--- config.mk ---
export PLATFORM = asap7
export DESIGN_NAME = conv_tap_iter_flat
export DESIGN_NICKNAME = d
export VERILOG_FILES = /design/src/rtl/conv_pkg.sv /design/src/rtl/conv_tap_iter_if.sv /design/src/rtl/wrap_counter.sv /design/src/rtl/conv_tap_iter.sv /design/src/flat_wrapper.sv
export SDC_FILE = /design/constraint.sdc
export NUM_CORES = 1
export LEC_CHECK = 0
export BUFFER_PORTS_ARGS = -buffer_cell BUFx4_ASAP7_75t_R
export CAP_MARGIN = 20
export CORE_MARGIN = 1
export CORE_UTILIZATION = 55
export CORNER = TC
export DETAILED_ROUTE_END_ITERATION = 10
export PLACE_DENSITY_LB_ADDON = 0.25
export SYNTH_ARGS = -nofsm -noshare
export SYNTH_HDL_FRONTEND = slang
export SYNTH_SLANG_ARGS = --single-unit
--- constraint.sdc ---
# times in ps, capacitances in fF
create_clock -name clk -period 585 [get_ports clk]
set_input_delay 58.5 -clock clk [delete_from_list [all_inputs] [get_ports clk]]
set_output_delay 58.5 -clock clk [all_outputs]
set_load 1 [all_outputs]
--- src/rtl/conv_pkg.sv ---
// -----------------------------------------------------------------------------
// conv_pkg
// Shared definitions for the convolution tap iterator:
//   - default layer dimensions (the full-size layer the iterator was built for)
//   - IDLE/RUN state encoding
//   - tap-descriptor field widths, expressed relative to the index width W
// -----------------------------------------------------------------------------
package conv_pkg;

   // Default layer dimensions
   localparam int DEF_W          = 8;
   localparam int DEF_DIM_IMG    = 32;
   localparam int DEF_DIM_OUT    = 32;
   localparam int DEF_DIM_KERNEL = 5;
   localparam int DEF_IN_CH      = 3;
   localparam int DEF_OUT_CH     = 32;
   localparam int DEF_STRIDE     = 1;
   localparam int DEF_PADDING    = 2;

   // Iterator state
   typedef enum logic {
      ST_IDLE = 1'b0,
      ST_RUN  = 1'b1
   } state_e;

   // in_row/in_col are W+1 bits signed; they are evaluated in W+2 bits so
   // that STRIDE*index + ker - PADDING cannot overflow before truncation.
   localparam int COORD_EXTRA = 1;
   localparam int CALC_EXTRA  = 2;

endpackage

--- src/rtl/conv_tap_iter_if.sv ---
// -----------------------------------------------------------------------------
// conv_tap_iter_if
// Handshake and tap-descriptor bundle between the layer controller, the
// iterator and the MAC/accumulator datapath.
//   start            controller -> iterator, start pulse
//   ready            datapath   -> iterator, accepts current tap
//   valid            iterator   -> datapath, tap descriptor valid
//   out_ch/out_row/out_col, ker_row/ker_col/in_ch   loop indices (W bits)
//   in_row/in_col    signed input-image coordinate (W+1 bits)
//   in_bounds        coordinate lies inside the image
//   first/last       window markers
//   busy/done        iterator status
// Modports: master = iterator side, slave = controller/datapath side.
// -----------------------------------------------------------------------------
interface conv_tap_iter_if
   import conv_pkg::*;
#(
   parameter int W = DEF_W
) ();

   logic                         start;
   logic                         ready;
   logic                         valid;
   logic [W-1:0]                 out_ch;
   logic [W-1:0]                 out_row;
   logic [W-1:0]                 out_col;
   logic [W-1:0]                 ker_row;
   logic [W-1:0]                 ker_col;
   logic [W-1:0]                 in_ch;
   logic signed [W+COORD_EXTRA-1:0] in_row;
   logic signed [W+COORD_EXTRA-1:0] in_col;
   logic                         in_bounds;
   logic                         first;
   logic                         last;
   logic                         busy;
   logic                         done;

   modport master (
      input  start, ready,
      output valid, out_ch, out_row, out_col, ker_row, ker_col, in_ch,
             in_row, in_col, in_bounds, first, last, busy, done
   );

   modport slave (
      output start, ready,
      input  valid, out_ch, out_row, out_col, ker_row, ker_col, in_ch,
             in_row, in_col, in_bounds, first, last, busy, done
   );

endinterface

--- src/rtl/wrap_counter.sv ---
// -----------------------------------------------------------------------------
// wrap_counter
// W-bit modulo-LIMIT counter used as one level of the loop nest.
//   clk, reset  clock, asynchronous active-high reset
//   inc         advance by one
//   clr         synchronous clear to 0 (has priority over inc)
//   value       current count
//   wrap        inc while value == LIMIT-1; carry into the next level
// -----------------------------------------------------------------------------
module wrap_counter #(
   parameter int W     = 8,
   parameter int LIMIT = 4
) (
   input  logic         clk,
   input  logic         reset,
   input  logic         inc,
   input  logic         clr,
   output logic [W-1:0] value,
   output logic         wrap
);

   localparam logic [W-1:0] LAST = W'(LIMIT - 1);

   logic [W-1:0] value_q;
   logic [W-1:0] value_d;

   // NOTE: the default assignment first keeps every path assigned, so no latch.
   always_comb begin
      value_d = value_q;
      if (clr) begin
         value_d = '0;
      end else if (inc) begin
         value_d = (value_q == LAST) ? '0 : value_q + W'(1);
      end
   end

   // NOTE: state registers use non-blocking assignment so all flops update together.
   always_ff @(posedge clk or posedge reset) begin
      if (reset) value_q <= '0;
      else       value_q <= value_d;
   end

   assign value = value_q;
   assign wrap  = inc && (value_q == LAST);

endmodule

--- src/rtl/conv_tap_iter.sv ---
// -----------------------------------------------------------------------------
// conv_tap_iter
// Convolution loop-nest iterator. Walks (out_ch, out_row, out_col, ker_row,
// ker_col, in_ch), innermost last in that list, and emits one registered tap
// descriptor per cycle over a valid/ready handshake.
//   clk    clock, rising edge
//   reset  asynchronous, active-high reset
//   tap    conv_tap_iter_if.master: start/ready in; descriptor, busy, done out
//
// Build option: CONV_ITER_SKIP_PAD_EN
//   undefined - every tap is emitted, padding taps carry in_bounds=0
//   defined   - out-of-bounds taps are stepped over internally (one per cycle,
//               independent of ready); the window's last tap is always emitted
//
// Structure: the six counters hold the next candidate tap. A candidate is
// either loaded into the output registers (when the output slot is empty or
// being handshaken) or, with skipping enabled, dropped. After the final
// candidate is taken, the handshake of the tap in the output slot ends the run.
// -----------------------------------------------------------------------------
module conv_tap_iter
   import conv_pkg::*;
#(
   parameter int W          = DEF_W,
   parameter int DIM_IMG    = DEF_DIM_IMG,
   parameter int DIM_OUT    = DEF_DIM_OUT,
   parameter int DIM_KERNEL = DEF_DIM_KERNEL,
   parameter int IN_CH      = DEF_IN_CH,
   parameter int OUT_CH     = DEF_OUT_CH,
   parameter int STRIDE     = DEF_STRIDE,
   parameter int PADDING    = DEF_PADDING
) (
   input logic             clk,
   input logic             reset,
   conv_tap_iter_if.master tap
);

   localparam int CW = W + CALC_EXTRA;
   localparam int OW = W + COORD_EXTRA;

   localparam logic signed [CW-1:0] STRIDE_S = CW'(STRIDE);
   localparam logic signed [CW-1:0] PAD_S    = CW'(PADDING);
   localparam logic signed [CW-1:0] DIM_S    = CW'(DIM_IMG);
   localparam logic [W-1:0]         K_LAST   = W'(DIM_KERNEL - 1);
   localparam logic [W-1:0]         IC_LAST  = W'(IN_CH - 1);

   // Candidate counters and their carries
   logic [W-1:0] ic_cnt, kc_cnt, kr_cnt, ocl_cnt, orw_cnt, oc_cnt;
   logic         ic_wrap, kc_wrap, kr_wrap, ocl_wrap, orw_wrap, oc_wrap;

   // Control state
   state_e state_q;
   logic   cand_valid_q;   // counters hold a tap not yet taken
   logic   first_pend_q;   // window started, no tap of it emitted yet
   logic   valid_q, busy_q, done_q;

   // Output descriptor registers
   logic [W-1:0]         oc_q, orw_q, ocl_q, kr_q, kc_q, ic_q;
   logic signed [OW-1:0] in_row_q, in_col_q;
   logic                 inb_q, first_q, last_q;

   // Candidate decode
   logic signed [CW-1:0] row_full, col_full;
   logic                 cand_inb, cand_last, cand_first;
   logic                 out_free, skip, load, adv, clr;

   assign clr = (state_q == ST_IDLE) && tap.start;

   wrap_counter #(.W(W), .LIMIT(IN_CH)) u_ic (
      .clk(clk), .reset(reset), .inc(adv), .clr(clr),
      .value(ic_cnt), .wrap(ic_wrap)
   );
   wrap_counter #(.W(W), .LIMIT(DIM_KERNEL)) u_kc (
      .clk(clk), .reset(reset), .inc(ic_wrap), .clr(clr),
      .value(kc_cnt), .wrap(kc_wrap)
   );
   wrap_counter #(.W(W), .LIMIT(DIM_KERNEL)) u_kr (
      .clk(clk), .reset(reset), .inc(kc_wrap), .clr(clr),
      .value(kr_cnt), .wrap(kr_wrap)
   );
   wrap_counter #(.W(W), .LIMIT(DIM_OUT)) u_ocl (
      .clk(clk), .reset(reset), .inc(kr_wrap), .clr(clr),
      .value(ocl_cnt), .wrap(ocl_wrap)
   );
   wrap_counter #(.W(W), .LIMIT(DIM_OUT)) u_orw (
      .clk(clk), .reset(reset), .inc(ocl_wrap), .clr(clr),
      .value(orw_cnt), .wrap(orw_wrap)
   );
   wrap_counter #(.W(W), .LIMIT(OUT_CH)) u_oc (
      .clk(clk), .reset(reset), .inc(orw_wrap), .clr(clr),
      .value(oc_cnt), .wrap(oc_wrap)
   );

   // Input coordinates in wide signed math; indices are zero-extended first.
   assign row_full = STRIDE_S * signed'(CW'(orw_cnt)) + signed'(CW'(kr_cnt)) - PAD_S;
   assign col_full = STRIDE_S * signed'(CW'(ocl_cnt)) + signed'(CW'(kc_cnt)) - PAD_S;

   assign cand_inb   = (row_full >= 0) && (row_full < DIM_S) &&
                       (col_full >= 0) && (col_full < DIM_S);
   assign cand_last  = (kr_cnt == K_LAST) && (kc_cnt == K_LAST) && (ic_cnt == IC_LAST);
   // The window-start condition is folded into the sticky flag so a skipped
   // window-start tap still marks the next emitted tap as first.
   assign cand_first = first_pend_q ||
                       ((kr_cnt == '0) && (kc_cnt == '0) && (ic_cnt == '0));

   assign out_free = !valid_q || tap.ready;

`ifdef CONV_ITER_SKIP_PAD_EN
   assign skip = cand_valid_q && !cand_inb && !cand_last;
`else
   assign skip = 1'b0;
`endif

   assign load = cand_valid_q && !skip && out_free;
   assign adv  = skip || load;

   always_ff @(posedge clk or posedge reset) begin
      if (reset) begin
         state_q      <= ST_IDLE;
         cand_valid_q <= 1'b0;
         first_pend_q <= 1'b0;
         valid_q      <= 1'b0;
         busy_q       <= 1'b0;
         done_q       <= 1'b0;
         oc_q         <= '0;
         orw_q        <= '0;
         ocl_q        <= '0;
         kr_q         <= '0;
         kc_q         <= '0;
         ic_q         <= '0;
         in_row_q     <= '0;
         in_col_q     <= '0;
         inb_q        <= 1'b0;
         first_q      <= 1'b0;
         last_q       <= 1'b0;
      end else begin
         done_q <= 1'b0;
         case (state_q)
            ST_IDLE: begin
               if (tap.start) begin
                  state_q      <= ST_RUN;
                  busy_q       <= 1'b1;
                  cand_valid_q <= 1'b1;
                  first_pend_q <= 1'b0;
               end
            end
            ST_RUN: begin
               if (load) begin
                  valid_q  <= 1'b1;
                  oc_q     <= oc_cnt;
                  orw_q    <= orw_cnt;
                  ocl_q    <= ocl_cnt;
                  kr_q     <= kr_cnt;
                  kc_q     <= kc_cnt;
                  ic_q     <= ic_cnt;
                  in_row_q <= row_full[OW-1:0];
                  in_col_q <= col_full[OW-1:0];
                  inb_q    <= cand_inb;
                  first_q  <= cand_first;
                  last_q   <= cand_last;
               end else if (valid_q && tap.ready) begin
                  valid_q <= 1'b0;
                  // Slot drained with no candidate left: that was the final tap.
                  if (!cand_valid_q) begin
                     state_q <= ST_IDLE;
                     busy_q  <= 1'b0;
                     done_q  <= 1'b1;
                  end
               end
               if (adv) begin
                  // Carry out of the outermost counter means the final tap was
                  // just taken; the counters have already wrapped back to 0.
                  cand_valid_q <= !oc_wrap;
                  first_pend_q <= skip ? cand_first : 1'b0;
               end
            end
            default: state_q <= ST_IDLE;
         endcase
      end
   end

   assign tap.valid     = valid_q;
   assign tap.out_ch    = oc_q;
   assign tap.out_row   = orw_q;
   assign tap.out_col   = ocl_q;
   assign tap.ker_row   = kr_q;
   assign tap.ker_col   = kc_q;
   assign tap.in_ch     = ic_q;
   assign tap.in_row    = in_row_q;
   assign tap.in_col    = in_col_q;
   assign tap.in_bounds = inb_q;
   assign tap.first     = first_q;
   assign tap.last      = last_q;
   assign tap.busy      = busy_q;
   assign tap.done      = done_q;

endmodule

--- src/flat_wrapper.sv ---
// flat-port wrapper written by rule: the top's interface ports become plain ports
module conv_tap_iter_flat import conv_pkg::*;
#(
   parameter int W          = DEF_W,
   parameter int DIM_IMG    = DEF_DIM_IMG,
   parameter int DIM_OUT    = DEF_DIM_OUT,
   parameter int DIM_KERNEL = DEF_DIM_KERNEL,
   parameter int IN_CH      = DEF_IN_CH,
   parameter int OUT_CH     = DEF_OUT_CH,
   parameter int STRIDE     = DEF_STRIDE,
   parameter int PADDING    = DEF_PADDING
)
  (clk, reset, tap_start, tap_ready, tap_valid, tap_out_ch, tap_out_row, tap_out_col, tap_ker_row, tap_ker_col, tap_in_ch, tap_in_row, tap_in_col, tap_in_bounds, tap_first, tap_last, tap_busy, tap_done);
  conv_tap_iter_if #(.W(W)) tap_i ();
  input logic clk;
  input logic reset;
  input wire logic [$bits(tap_i.start)-1:0] tap_start;
  input wire logic [$bits(tap_i.ready)-1:0] tap_ready;
  output wire logic [$bits(tap_i.valid)-1:0] tap_valid;
  output wire logic [$bits(tap_i.out_ch)-1:0] tap_out_ch;
  output wire logic [$bits(tap_i.out_row)-1:0] tap_out_row;
  output wire logic [$bits(tap_i.out_col)-1:0] tap_out_col;
  output wire logic [$bits(tap_i.ker_row)-1:0] tap_ker_row;
  output wire logic [$bits(tap_i.ker_col)-1:0] tap_ker_col;
  output wire logic [$bits(tap_i.in_ch)-1:0] tap_in_ch;
  output wire logic [$bits(tap_i.in_row)-1:0] tap_in_row;
  output wire logic [$bits(tap_i.in_col)-1:0] tap_in_col;
  output wire logic [$bits(tap_i.in_bounds)-1:0] tap_in_bounds;
  output wire logic [$bits(tap_i.first)-1:0] tap_first;
  output wire logic [$bits(tap_i.last)-1:0] tap_last;
  output wire logic [$bits(tap_i.busy)-1:0] tap_busy;
  output wire logic [$bits(tap_i.done)-1:0] tap_done;
  assign tap_i.start = tap_start;
  assign tap_i.ready = tap_ready;
  assign tap_valid = tap_i.valid;
  assign tap_out_ch = tap_i.out_ch;
  assign tap_out_row = tap_i.out_row;
  assign tap_out_col = tap_i.out_col;
  assign tap_ker_row = tap_i.ker_row;
  assign tap_ker_col = tap_i.ker_col;
  assign tap_in_ch = tap_i.in_ch;
  assign tap_in_row = tap_i.in_row;
  assign tap_in_col = tap_i.in_col;
  assign tap_in_bounds = tap_i.in_bounds;
  assign tap_first = tap_i.first;
  assign tap_last = tap_i.last;
  assign tap_busy = tap_i.busy;
  assign tap_done = tap_i.done;
  conv_tap_iter #(.W(W), .DIM_IMG(DIM_IMG), .DIM_OUT(DIM_OUT), .DIM_KERNEL(DIM_KERNEL), .IN_CH(IN_CH), .OUT_CH(OUT_CH), .STRIDE(STRIDE), .PADDING(PADDING)) u_core (.clk(clk), .reset(reset), .tap(tap_i));
endmodule
; After elaboration in Yosys (flattened, before gate mapping)
; Cells that the tools add are included.
[totals]
regBits = 123
in_bits = 4
out_inout_bits = 72
wordCells = 122
[classes]
addsub = 10
n_lt_le_gt_ge = 4
n_eq_ne = 11
mux = 39
bitwise_logic = 1
reduce_logical = 34
[op_table]
columns = operator, n
row1 = $mux W8, 18
row2 = $add A8 B1 Y8 const B, 6
row3 = $eq A8 B5 Y1 const B, 3
row4 = $logic_not A8 Y1, 3
row5 = $ge A10 B1 Y1 const B, 2
row6 = $lt A10 B7 Y1 const B, 2
row7 = $sub A9 B2 Y10 const B, 2
row8 = $add A8 B8 Y9, 2
row9 = $mux W1, 17
row10 = $eq A8 B3 Y1 const B, 2
row11 = $logic_and A1 B1 Y1, 16
row12 = $reduce_bool A2 Y1, 7
row13 = $ne A2 B2 Y1 const B, 5
row14 = $eq A8 B2 Y1 const B, 1
row15 = $pmux W1 S2, 4
row16 = $reduce_and A2 Y1, 3
row17 = $reduce_and A4 Y1, 1
row18 = $logic_not A1 Y1, 2
row19 = $logic_or A1 B1 Y1, 2
row20 = $not A1 Y1, 1

; Longest topological paths before layout
; Gate-level depths: netlist (run 1).
[depth]
ltp_word = 12
ltp_mapped = 11
depth_no_buf = 10

; Modules after synthesis
; Synthesis (run 1) repeated with hierarchy kept, for this count alone.
[unflattened]
hier_cells = 759
area_unflattened_um2 = 104.743
[modules_own_cells]
columns = mod, instances, cells_each, area_each_um2, seq_area_each_um2
row1 = conv_tap_iter, 1, 473, 65.246, 28.052
row2 = wrap_counter (u_core.u_oc ...), 3, 46, 6.430, 3.033
row3 = wrap_counter (u_core.u_kc ...), 2, 48, 6.634, 3.033
row4 = wrap_counter (u_core.u_ic), 1, 52, 6.940, 3.033

; Worst setup path before layout (run 1)
; No wires, ideal clock.
[synth_timing]
kind = reg-to-reg
start = reg u_core.valid_q, in the netlist u_core.tap.valid
end = reg u_core.u_oc.value_q[2], in the netlist u_core.u_oc.value[2]
setup_time_ps = 18.8
t_arrival_ps = 365.6
required_ps = 566.2
slack_ps = 200.6
path_stages_with_launch = 10
n_path_buf = 2
synth_period_minus_slack_ps = 384.4
cell_sequence = DFFASRHQNx1 > NOR2x1 > OR3x1 > OR5x1 > BUFx6f > OR4x1 > BUFx6f > OR3x1 > XOR2x2 > AND2x2
[synth_between]
elab_chain_cells = 9
[synth_lines]
columns = item, line
row1 = "start, declared", conv_tap_iter.sv:54  ; logic valid_q, busy_q, done_q;
row2 = "start signal, assigned", conv_tap_iter.sv:121  ; valid_q <= 1'b0;
row3 = "start signal, assigned", conv_tap_iter.sv:148  ; valid_q <= 1'b1;
row4 = "start signal, assigned", conv_tap_iter.sv:161  ; valid_q <= 1'b0;
row5 = $logic_not A1 Y1, conv_tap_iter.sv:105  ; assign out_free = !valid_q || tap.ready;
row6 = $logic_or A1 B1 Y1, conv_tap_iter.sv:105
row7 = $logic_and A1 B1 Y1, conv_tap_iter.sv:113  ; assign load = cand_valid_q && !skip && out_free;
row8 = $logic_and A1 B1 Y1 (5 in a row), wrap_counter.sv:44  ; assign wrap = inc && (value_q == LAST);
row9 = $reduce_bool A2 Y1 (no source line), --
row10 = "end signal, assigned", wrap_counter.sv:40  ; else value_q <= value_d;
row11 = "end, declared", wrap_counter.sv:24  ; logic [W-1:0] value_q;
; No other way between the ends.
; A chain may end at the register's enable or synchronous reset.

; Worst setup path in the final report (run 1)
[layout_timing]
start = reg u_core.u_kr.value_q[4], in the netlist u_core.u_kr.value[4]
end = reg u_core.u_oc.value_q[2], in the netlist u_core.u_oc.value[2]
[layout_between]
elab_chain_cells = 5
[layout_lines]
columns = item, line
row1 = "start, declared", wrap_counter.sv:24
row2 = "start signal, assigned", wrap_counter.sv:40
row3 = $eq A8 B3 Y1, wrap_counter.sv:44
row4 = $logic_and A1 B1 Y1 (3 in a row), wrap_counter.sv:44
row5 = $reduce_bool A2 Y1 (no source line), --
; No other way between the ends.

==> run metrics, run 1 <==
outcome complete, no violations; CTS tree built; largest net degree at the start of global routing 72; Inserted Clock Buffers 17; Initial Util 56.5%; CP max FO 12; Routed Antenna Nets 0; drt initial violations 174; RSZ-0062 raised after global routing no; vias in the first global route 6,152; Post-CTS Hold Buffers 0; Worst-Skew Late Latency 84 ps; sequential area share after synthesis 44.0%; Core Box Area 186 um2; max_cap viols 0; fraction of layout cells with a size suffix above 1 35.3%; M4 wire len 211 um; final core occ 65.1%; std cell rows 50; reg2reg end u_core.u_oc.value[2]$_DFFE_PP0P_; Final Hold Viols 0; diode count 0; worst r2r src u_core.u_kr.value[4]$_DFFE_PP0P_; fmax 2240 MHz; M2 Wirelength 730 um; synthesized instance count 731; RD Place Congestion 0.590; CTS root buf BUFx4; Netlist cell types 44; DP HPWL 1.39 mm; power per cell area 12,100 nW/um2; Total Power 1.47 mW; M3 wire len 928 um; Pins Over Slew Limit 0; Worst Setup End Kind flop; pre-CTS WS 149 ps; Hold Path Class in -> async; die area 250 um2; CP Launch Type flop; Fin Hold WS 7.75 ps; Die W 15.8 um; actual slew at the worst max-slew pin 232 ps; Synth Register Bits 122; DRC 0; Post-Syn Area 105 um2; maximum clock path buffer count 2; 1st-pass router iterations 4; Worst-path clk slew 14 ps; worst vdd ir 3.54 mV; Worst R2R Path Depth 7; Fin Setup TNS 0 ps; first-pass GRT wire length 3.07 mm; post_cts resized 0; Routed Wire Length 1.92 mm; slew margin rel. 27.5%; GRT Total Usage 9.49%; drt wl/cell 1.90 um; final worst path period need 446 ps; CP arrival 510 ps; Filler Cells Inserted 963; worst setup path start u_core.u_kr.value[4]$_DFFE_PP0P_; Die Ht 15.8 um; Congestion Overflow GR 0; total number of vias 7,002; synth warn 1; skew final 5.83 ps; NumNets Final 903; Syn Area/Cell 0.144 um2; Required @ worst endpoint 649 ps; H-tree level count 4; post-CTS setup buffer count 0; part of the cycle the worst path needs 76.3%; final worst slack 139 ps; clock sink total 122; Main synth FF type DFFASRHQNx1; post-synthesis async set-or-reset flop share 100%; most frequent cells in the layout DFFASRHQNx1, TIEHIx1, INVx1, BUFx4, NAND2x1; Final setup viols 0; Syn-to-layout area delta 15.3%; worst setup path class reg -> reg; P_leak 86.8 nW; # IOs 76; vias per cell 6.94; Buffers on Ports 75; internal reg-to-reg setup slack 139 ps
[cell usage after synthesis (19+ instances only)]
| cell type | number | area share, % |
|---|---|---|
| AO21x1 | 21 | 1.7 |
| XNOR2x2 | 35 | 5.3 |
| OR2x2 | 20 | 1.7 |
| BUFx2 | 30 | 2.1 |
| NOR2x1 | 23 | 1.9 |
| OA21x2 | 69 | 6.7 |
| OR3x1 | 34 | 2.8 |
| OAI21x1 | 19 | 2.1 |
| AND2x2 | 46 | 3.8 |
| INVx1 | 93 | 3.9 |
| AND3x1 | 26 | 2.2 |
| XOR2x2 | 19 | 2.9 |
| NAND2x1 | 70 | 5.8 |
| DFFASRHQNx1 | 122 | 44 |
[cells by family (layout without fill, tap and decap cells)]
logic type      count (synthesis)  count (layout)  share of synthesized area, %
buf+inv                       147             204                          9.01
compound gates                141             141                          14.7
xor+xnor                       55              55                          8.41
other cells                     1             122                        0.0416
simple gates                  259             259                          22.9
fa+ha+maj                       6               6                         0.902
flops                         122             122                          44.0
[final cells by class]
type / instances / area [um2] / area share (%)
sequential: 122 / 46.2 / 38.2
inverter: 93 / 4.10 / 3.38
timing repair buffer: 80 / 8.21 / 6.78
tap: 100 / 2.92 / 2.41
clock buffer: 26 / 4.62 / 3.82
tie: 122 / 5.34 / 4.41
multi-input combinational: 461 / 49.3 / 40.7
clock inverter: 5 / 0.379 / 0.313
[per-stage QoR]
step | instances | area [um2]
finish | 1009 | 121
global route | 1009 | 121
CTS | 1009 | 121
detailed placement | 978 | 116
global placement | 978 | 116
floorplan | 852 | 110
[worst max path at each step]
stage | cells past startpoint | endpoint
final | 7 | u_core.u_oc.value[2]$_DFFE_PP0P_
after global routing | 7 | u_core.u_oc.value[2]$_DFFE_PP0P_
after CTS | 7 | u_core.u_oc.value[2]$_DFFE_PP0P_
after detailed placement | 7 | u_core.u_oc.value[4]$_DFFE_PP0P_
after global placement | 7 | u_core.u_oc.value[2]$_DFFE_PP0P_
after floorplan | 1 | u_core.cand_valid_q$_DFFE_PP0P_
[report_power, final]
part,internal (mW),switching [mW]
combinational,0.420,0.334
sequential,0.366,0.0896
clock,0.162,0.0979
[per-layer routing]
metal	vias to the layer above	part of all wire (%)	global-route usage (%)
M7	-	0	0
M6	0	0	0
M1	2573	-	-
M5	0	2.6	2.73
M2	3917	38	23.1
M4	63	11	2.59
M3	449	48	18.3
[worst max-delay path: stages, from the launching register on]
cell and delay (ps):
DFFASRHQNx1 101, AND4x2 52, NAND3x1 15, OR5x1 76, OR4x1 70, OR3x1 50, XOR2x2 39, AND2x2 19
Note: power is estimated with default switching activity, not from simulation.
==> run 2, diff against run 1 <==
==> constraint.sdc (replaced) <==
# times in ps, capacitances in fF
create_clock -name clk -period 446 [get_ports clk]
set_input_delay 44.6 -clock clk [delete_from_list [all_inputs] [get_ports clk]]
set_output_delay 44.6 -clock clk [all_outputs]
set_load 1 [all_outputs]
==> run metrics, run 2 (same netlist as run 1, synthesis figures left out) <==
CTS tree built (unchanged); Syn-to-layout area delta 17.3% (was 15.3%); largest net degree at the start of global routing 59 (was 72); Total Power 1.94 mW (was 1.47 mW); drt wl/cell 1.90 um (about the same); # IOs 76 (unchanged); DP HPWL 1.46 mm (was 1.39 mm); final worst path period need 404 ps (was 446 ps); CTS root buf BUFx4 (unchanged); Worst-path clk slew 15 ps (was 14 ps); actual slew at the worst max-slew pin 205 ps (was 232 ps); CP max-delay cell DFFASRHQNx1 (unchanged); RSZ-0062 raised after global routing no (unchanged); P_leak 90.8 nW (was 86.8 nW); diode count 0 (unchanged); final worst slack 42.2 ps (was 139 ps); Hold Path Class in -> reg (was in -> async); first-pass GRT wire length 3.20 mm (was 3.07 mm); Worst Setup End Kind flop (unchanged); worst vdd ir 4.12 mV (was 3.54 mV); Buffers on Ports 75 (unchanged); total number of vias 7,030 (was 7,002); drt initial violations 193 (was 174); fmax 2480 MHz (was 2240 MHz); final core occ 66.3% (was 65.1%); maximum clock path buffer count 2 (unchanged); worst setup path class reg -> reg (unchanged); H-tree level count 4 (unchanged); Worst-Skew Late Latency 85 ps (was 84 ps); post-CTS setup buffer count 0 (unchanged); die area 250 um2 (unchanged); fin cells 1,036 (was 1,009); Final Hold Viols 0 (unchanged); Final setup viols 0 (unchanged); reg2reg end u_core.tap.in_bounds$_DFFE_PP0P_ (was u_core.u_oc.value[2]$_DFFE_PP0P_); Fin Setup TNS 0 ps (unchanged); skew final 7.33 ps (was 5.83 ps); fraction of layout cells with a size suffix above 1 37.2% (was 35.3%); DRC 0 (unchanged); crit-path cells XNOR2x2 > AND2x2 > FAx1 > INVx1 > OA21x2 > AO22x1 > AO221x1 > XNOR2x2 > AND5x1 > AO31x2 (was AND4x2 > NAND3x1 > OR5x1 > OR4x1 > OR3x1 > XOR2x2 > AND2x2); post-route cell area 123 um2 (was 121 um2); Crit path largest cell delay 87 ps (was 101 ps); part of the cycle the worst path needs 90.5% (was 76.3%); Hold Crit Depth 4; std cell rows 50 (unchanged); post_cts resized 0 (unchanged); pre-CTS WS 49.4 ps (was 149 ps); Pins Over Slew Limit 0 (unchanged); clock sink total 122 (unchanged); most frequent cells in the layout DFFASRHQNx1, TIEHIx1, INVx1, BUFx4, NAND2x1 (unchanged); Die W 15.8 um (unchanged); slew margin rel. 35.9% (was 27.5%); Congestion Overflow GR 0 (unchanged); Inserted Clock Buffers 17 (unchanged); internal reg-to-reg setup slack 42 ps (was 139 ps); Routed Antenna Nets 0 (unchanged); CP Launch Type flop (unchanged); CP max FO 8 (was 12); Die Ht 15.8 um (unchanged); worst r2r src u_core.u_kr.value[1]$_DFFE_PP0P_ (was u_core.u_kr.value[4]$_DFFE_PP0P_); CP arrival 467 ps (was 510 ps); max_cap viols 0 (unchanged); 1st-pass router iterations 4 (unchanged); NumNets Final 929 (was 903); GRT Total Usage 9.96% (was 9.49%); Min-Delay Endpoint u_core.state_q$_DFF_PP0_; total instance count after detailed placement 1,001 (was 978); Placed Instance Area 118 um2 (was 116 um2); RD Place Congestion 0.576 (was 0.590); Fin Hold WS 8.47 ps (was 7.75 ps); worst setup path start u_core.u_kr.value[1]$_DFFE_PP0P_ (was u_core.u_kr.value[4]$_DFFE_PP0P_); power per cell area 15,800 nW/um2 (was 12,100 nW/um2); vias per cell 6.79 (was 6.94); outcome complete, no violations (unchanged); Core Box Area 186 um2 (unchanged); Hold Crit Start tap_start; Worst R2R Path Depth 10 (was 7); Worst Path Buf+Inv 1 (was 0); Required @ worst endpoint 510 ps (was 649 ps); most used cell, CP XNOR2x2; stages on the worst setup path 10 (was 7); Routed Wire Length 1.97 mm (was 1.92 mm); Initial Util 56.5% (unchanged); vias in the first global route 6,492 (was 6,152); family with the most delay on the worst path compound AO/OA/AOI/OAI gates (was simple AND/OR/NAND/NOR gates)
run 2: how the worst max path moves through the flow:
stage | endpoint | slack (ps)
6_report | u_core.tap.in_bounds$_DFFE_PP0P_ | 42
4_1_cts | u_core.tap.in_bounds$_DFFE_PP0P_ | 42
3_5_place_dp | u_core.tap.in_bounds$_DFFE_PP0P_ | 49
5_1_grt | u_core.tap.in_bounds$_DFFE_PP0P_ | 26
3_3_place_gp | u_core.tap.in_bounds$_DFFE_PP0P_ | 56
2_1_floorplan | u_core.u_oc.value[2]$_DFFE_PP0P_ | 62
run 2: cell type report:
| class | count | area (um2) |
|---|---|---|
| Sequential cell | 122 | 46.2 |
| Multi-Input combinational cell | 461 | 49.3 |
| Clock buffer | 23 | 4.20 |
| Tie cell | 122 | 5.34 |
| Inverter | 93 | 4.10 |
| Fill cell | 941 | 62.6 |
| Timing Repair Buffer | 106 | 10.4 |
| Tap cell | 100 | 2.92 |
| Clock inverter | 9 | 0.744 |
run 2: power breakdown:
group / switching [mW] / internal (mW) / leakage [nW] / total, mW
sequential: 0.0845 / 0.479 / 20.6 / 0.564
combinational: 0.474 / 0.568 / 63.2 / 1.04
clock: 0.139 / 0.200 / 7.00 / 0.338
total: 0.698 / 1.25 / 90.8 / 1.94
run 2: worst min-delay path, cell delays in order:
cell and delay [ps]:
BUFx2 15, BUFx4 25, INVx1 12, AOI21x1 10
run 2: metal layers:
| layer | GRT usage [%] | vias to the layer above | wire (um) |
|---|---|---|---|
| M1 | - | 2625 | - |
| M2 | 23.5 | 3907 | 706 |
| M3 | 19.8 | 441 | 1000 |
| M4 | 3.10 | 57 | 216 |
| M5 | 2.48 | 0 | 48 |
| M6 | 0 | 0 | 0 |
| M7 | 0 | - | 0 |
run 2: repair_timing:
action	in CTS	in global routing
endpoints found under the hold margin	3	1
setup endpoints to repair	0	0
hold buffers	2	1
==> run 3, diff against run 2 <==
--- a/config.mk
+++ b/config.mk
@@ -8,7 +8,7 @@
 export BUFFER_PORTS_ARGS = -buffer_cell BUFx4_ASAP7_75t_R
 export CAP_MARGIN = 20
 export CORE_MARGIN = 1
-export CORE_UTILIZATION = 55
+export CORE_UTILIZATION = 60
 export CORNER = TC
 export DETAILED_ROUTE_END_ITERATION = 10
 export PLACE_DENSITY_LB_ADDON = 0.25
==> run metrics, run 3 (same netlist as run 1, synthesis figures left out) <==
outcome finished with violations (was complete, no violations); violated checks hold timing; CP max-delay cell DFFASRHQNx1 (unchanged); Final Hold Viols 3 (was 0); Congestion Overflow GR 0 (unchanged); most frequent cells in the layout DFFASRHQNx1, TIEHIx1, INVx1, BUFx4, NAND2x1 (unchanged); Buffers on Ports 75 (unchanged); drt wl/cell 1.92 um (was 1.90 um); post-CTS setup buffer count 0 (unchanged); total instance count after detailed placement 995 (was 1,001); drt initial violations 231 (was 193); GRT Total Usage 10.9% (was 9.96%); NumNets Final 926 (was 929); RD Place Congestion 0.582 (was 0.576); std cell rows 48 (was 50); P_leak 91.6 nW (was 90.8 nW); Worst Setup End Kind flop (unchanged); Worst-path clk slew 14 ps (was 15 ps); Routed Antenna Nets 0 (unchanged); max_cap viols 0 (unchanged); CP Launch Type flop (unchanged); maximum clock path buffer count 2 (unchanged); clock sink total 122 (unchanged); fmax 2510 MHz (was 2480 MHz); fraction of layout cells with a size suffix above 1 37.0% (was 37.2%); Die W 15.2 um (was 15.8 um); Fin Setup TNS 0 ps (unchanged); post_cts resized 0 (unchanged); largest net degree at the start of global routing 63 (was 59); Inserted Clock Buffers 17 (unchanged); RSZ-0062 raised after global routing no (unchanged); actual slew at the worst max-slew pin 220 ps (was 205 ps); Worst Path Buf+Inv 1 (unchanged); slew margin rel. 31.1% (was 35.9%); Worst-Skew Late Latency 84 ps (was 85 ps); worst setup path class reg -> reg (unchanged); crit-path cells XNOR2x2 > AND2x2 > FAx1 > INVx1 > OA21x2 > AO22x1 > AO221x1 > XNOR2x2 > AND5x1 > AO31x2 (unchanged); vias per cell 6.87 (was 6.79); Hold Path Class in -> async (was in -> reg); CTS tree built (unchanged); total number of vias 7,070 (was 7,030); skew final 5.35 ps (was 7.33 ps); Die Ht 15.2 um (was 15.8 um); Multi-input gate area 49.3 um2 (unchanged); Filler Cells Inserted 838 (was 941); fin cells 1,029 (was 1,036); Pins Over Slew Limit 0 (unchanged); CTS root buf BUFx4 (unchanged); Required @ worst endpoint 509 ps (was 510 ps); die area 232 um2 (was 250 um2); DP HPWL 1.44 mm (was 1.46 mm); CP arrival 462 ps (was 467 ps); final worst path period need 399 ps (was 404 ps); 1st-pass router iterations 3 (was 4); Initial Util 61.5% (was 56.5%); Fin Hold WS -2.63 ps (was 8.47 ps); power per cell area 16,000 nW/um2 (was 15,800 nW/um2); vias in the first global route 6,550 (was 6,492); Crit path largest cell delay 87 ps (about the same); diode count 0 (unchanged); DRC 0 (unchanged); worst vdd ir 4.83 mV (was 4.12 mV); Final setup viols 0 (unchanged); part of the cycle the worst path needs 89.4% (was 90.5%); Syn-to-layout area delta 17.7% (was 17.3%); area occupied by registers 46.2 um2 (unchanged); Routed Wire Length 1.98 mm (was 1.97 mm); family with the most delay on the worst path compound AO/OA/AOI/OAI gates (unchanged); Core Box Area 171 um2 (was 186 um2); first-pass GRT wire length 3.24 mm (was 3.20 mm); H-tree level count 4 (unchanged); CP max FO 7 (was 8); # IOs 76 (unchanged); most used cell, CP XNOR2x2 (unchanged)
==> run 3: cell types whose count changed in the layout (fill, tap and decap cells not counted), sizes merged <==
cell | before | now
INV | 102 | 96
BUF | 129 | 132
==> run 3: worst register-to-register path, stage by stage, from the launching register on <==
cell	delay [ps]
DFFASRHQNx1	87
XNOR2x2	48
AND2x2	25
FAx1	30
INVx1	14
OA21x2	19
AO22x1	29
AO221x1	32
XNOR2x2	31
AND5x1	43
AO31x2	22
==> run 3: report_power, final <==
group	switching [mW]	internal, mW	total, mW
logic	0.473	0.568	1.04
registers	0.0897	0.480	0.569
clock network	0.130	0.238	0.368
==> run 3: stage by stage <==
stage	power [mW]	instance area (um2)	utilization, %	setup slack (ps)	hold WS, ps
after floorplan	1.39	110	-	61.6	52.1
after global routing	2.05	124	72.4	34.4	1.78
after detailed placement	1.61	118	69.1	51.8	56.7
final	1.98	124	72.4	47.2	-2.63
after CTS	1.98	124	72.4	47.3	5.83
after global placement	1.59	118	69.1	56.0	56.3
==> run 3: layout make-up <==
cell class / count / area share [%]
multi-input combinational: 461 / 39.9
sequential: 122 / 37.4
timing repair buffer: 103 / 8.38
tie: 122 / 4.32
clock buffer: 29 / 4.25
inverter: 93 / 3.31
tap: 96 / 2.26
clock inverter: 3 / 0.200
==> run 3: path summary, 6_finish.rpt <==
path | start | slack, ps | cells after the start | end
worst max-delay path | u_core.u_ocl.value[1]$_DFFE_PP0P_ | 47 | 10 | u_core.tap.in_bounds$_DFFE_PP0P_
worst min-delay path | reset | -3 | 2 | u_core.tap.in_ch[6]$_DFFE_PP0P_
worst max register to register | u_core.u_ocl.value[1]$_DFFE_PP0P_ | 47 | 10 | u_core.tap.in_bounds$_DFFE_PP0P_
worst min register to register | u_core.tap.first$_DFFE_PP0P_ | 57 | 1 | u_core.tap.first$_DFFE_PP0P_
max in group asynchronous | reset | 322 | 3 | u_core.u_ocl.value[0]$_DFFE_PP0P_
min in group clk | tap_start | 11 | 4 | u_core.state_q$_DFF_PP0_
==> run 3: metal layers <==
layer  vias up  GRT usage [%]  part of all wire (%)  routed length [um]
M7           -              0                     0                   0
M6           0              0                     0                   0
M5           0           2.65                   2.2                  44
M1        2619              -                     -                   -
M2        3928           25.1                    36                 705
M4          58           3.26                    10                 203
M3         465           22.3                    52                1020
==> run 3: repair_timing <==
| item | in CTS | in global routing |
|---|---|---|
| endpoints found under the hold margin | 3 | 0 |
| hold buffers | 2 | 0 |
| endpoints found under the setup margin | 0 | 0 |
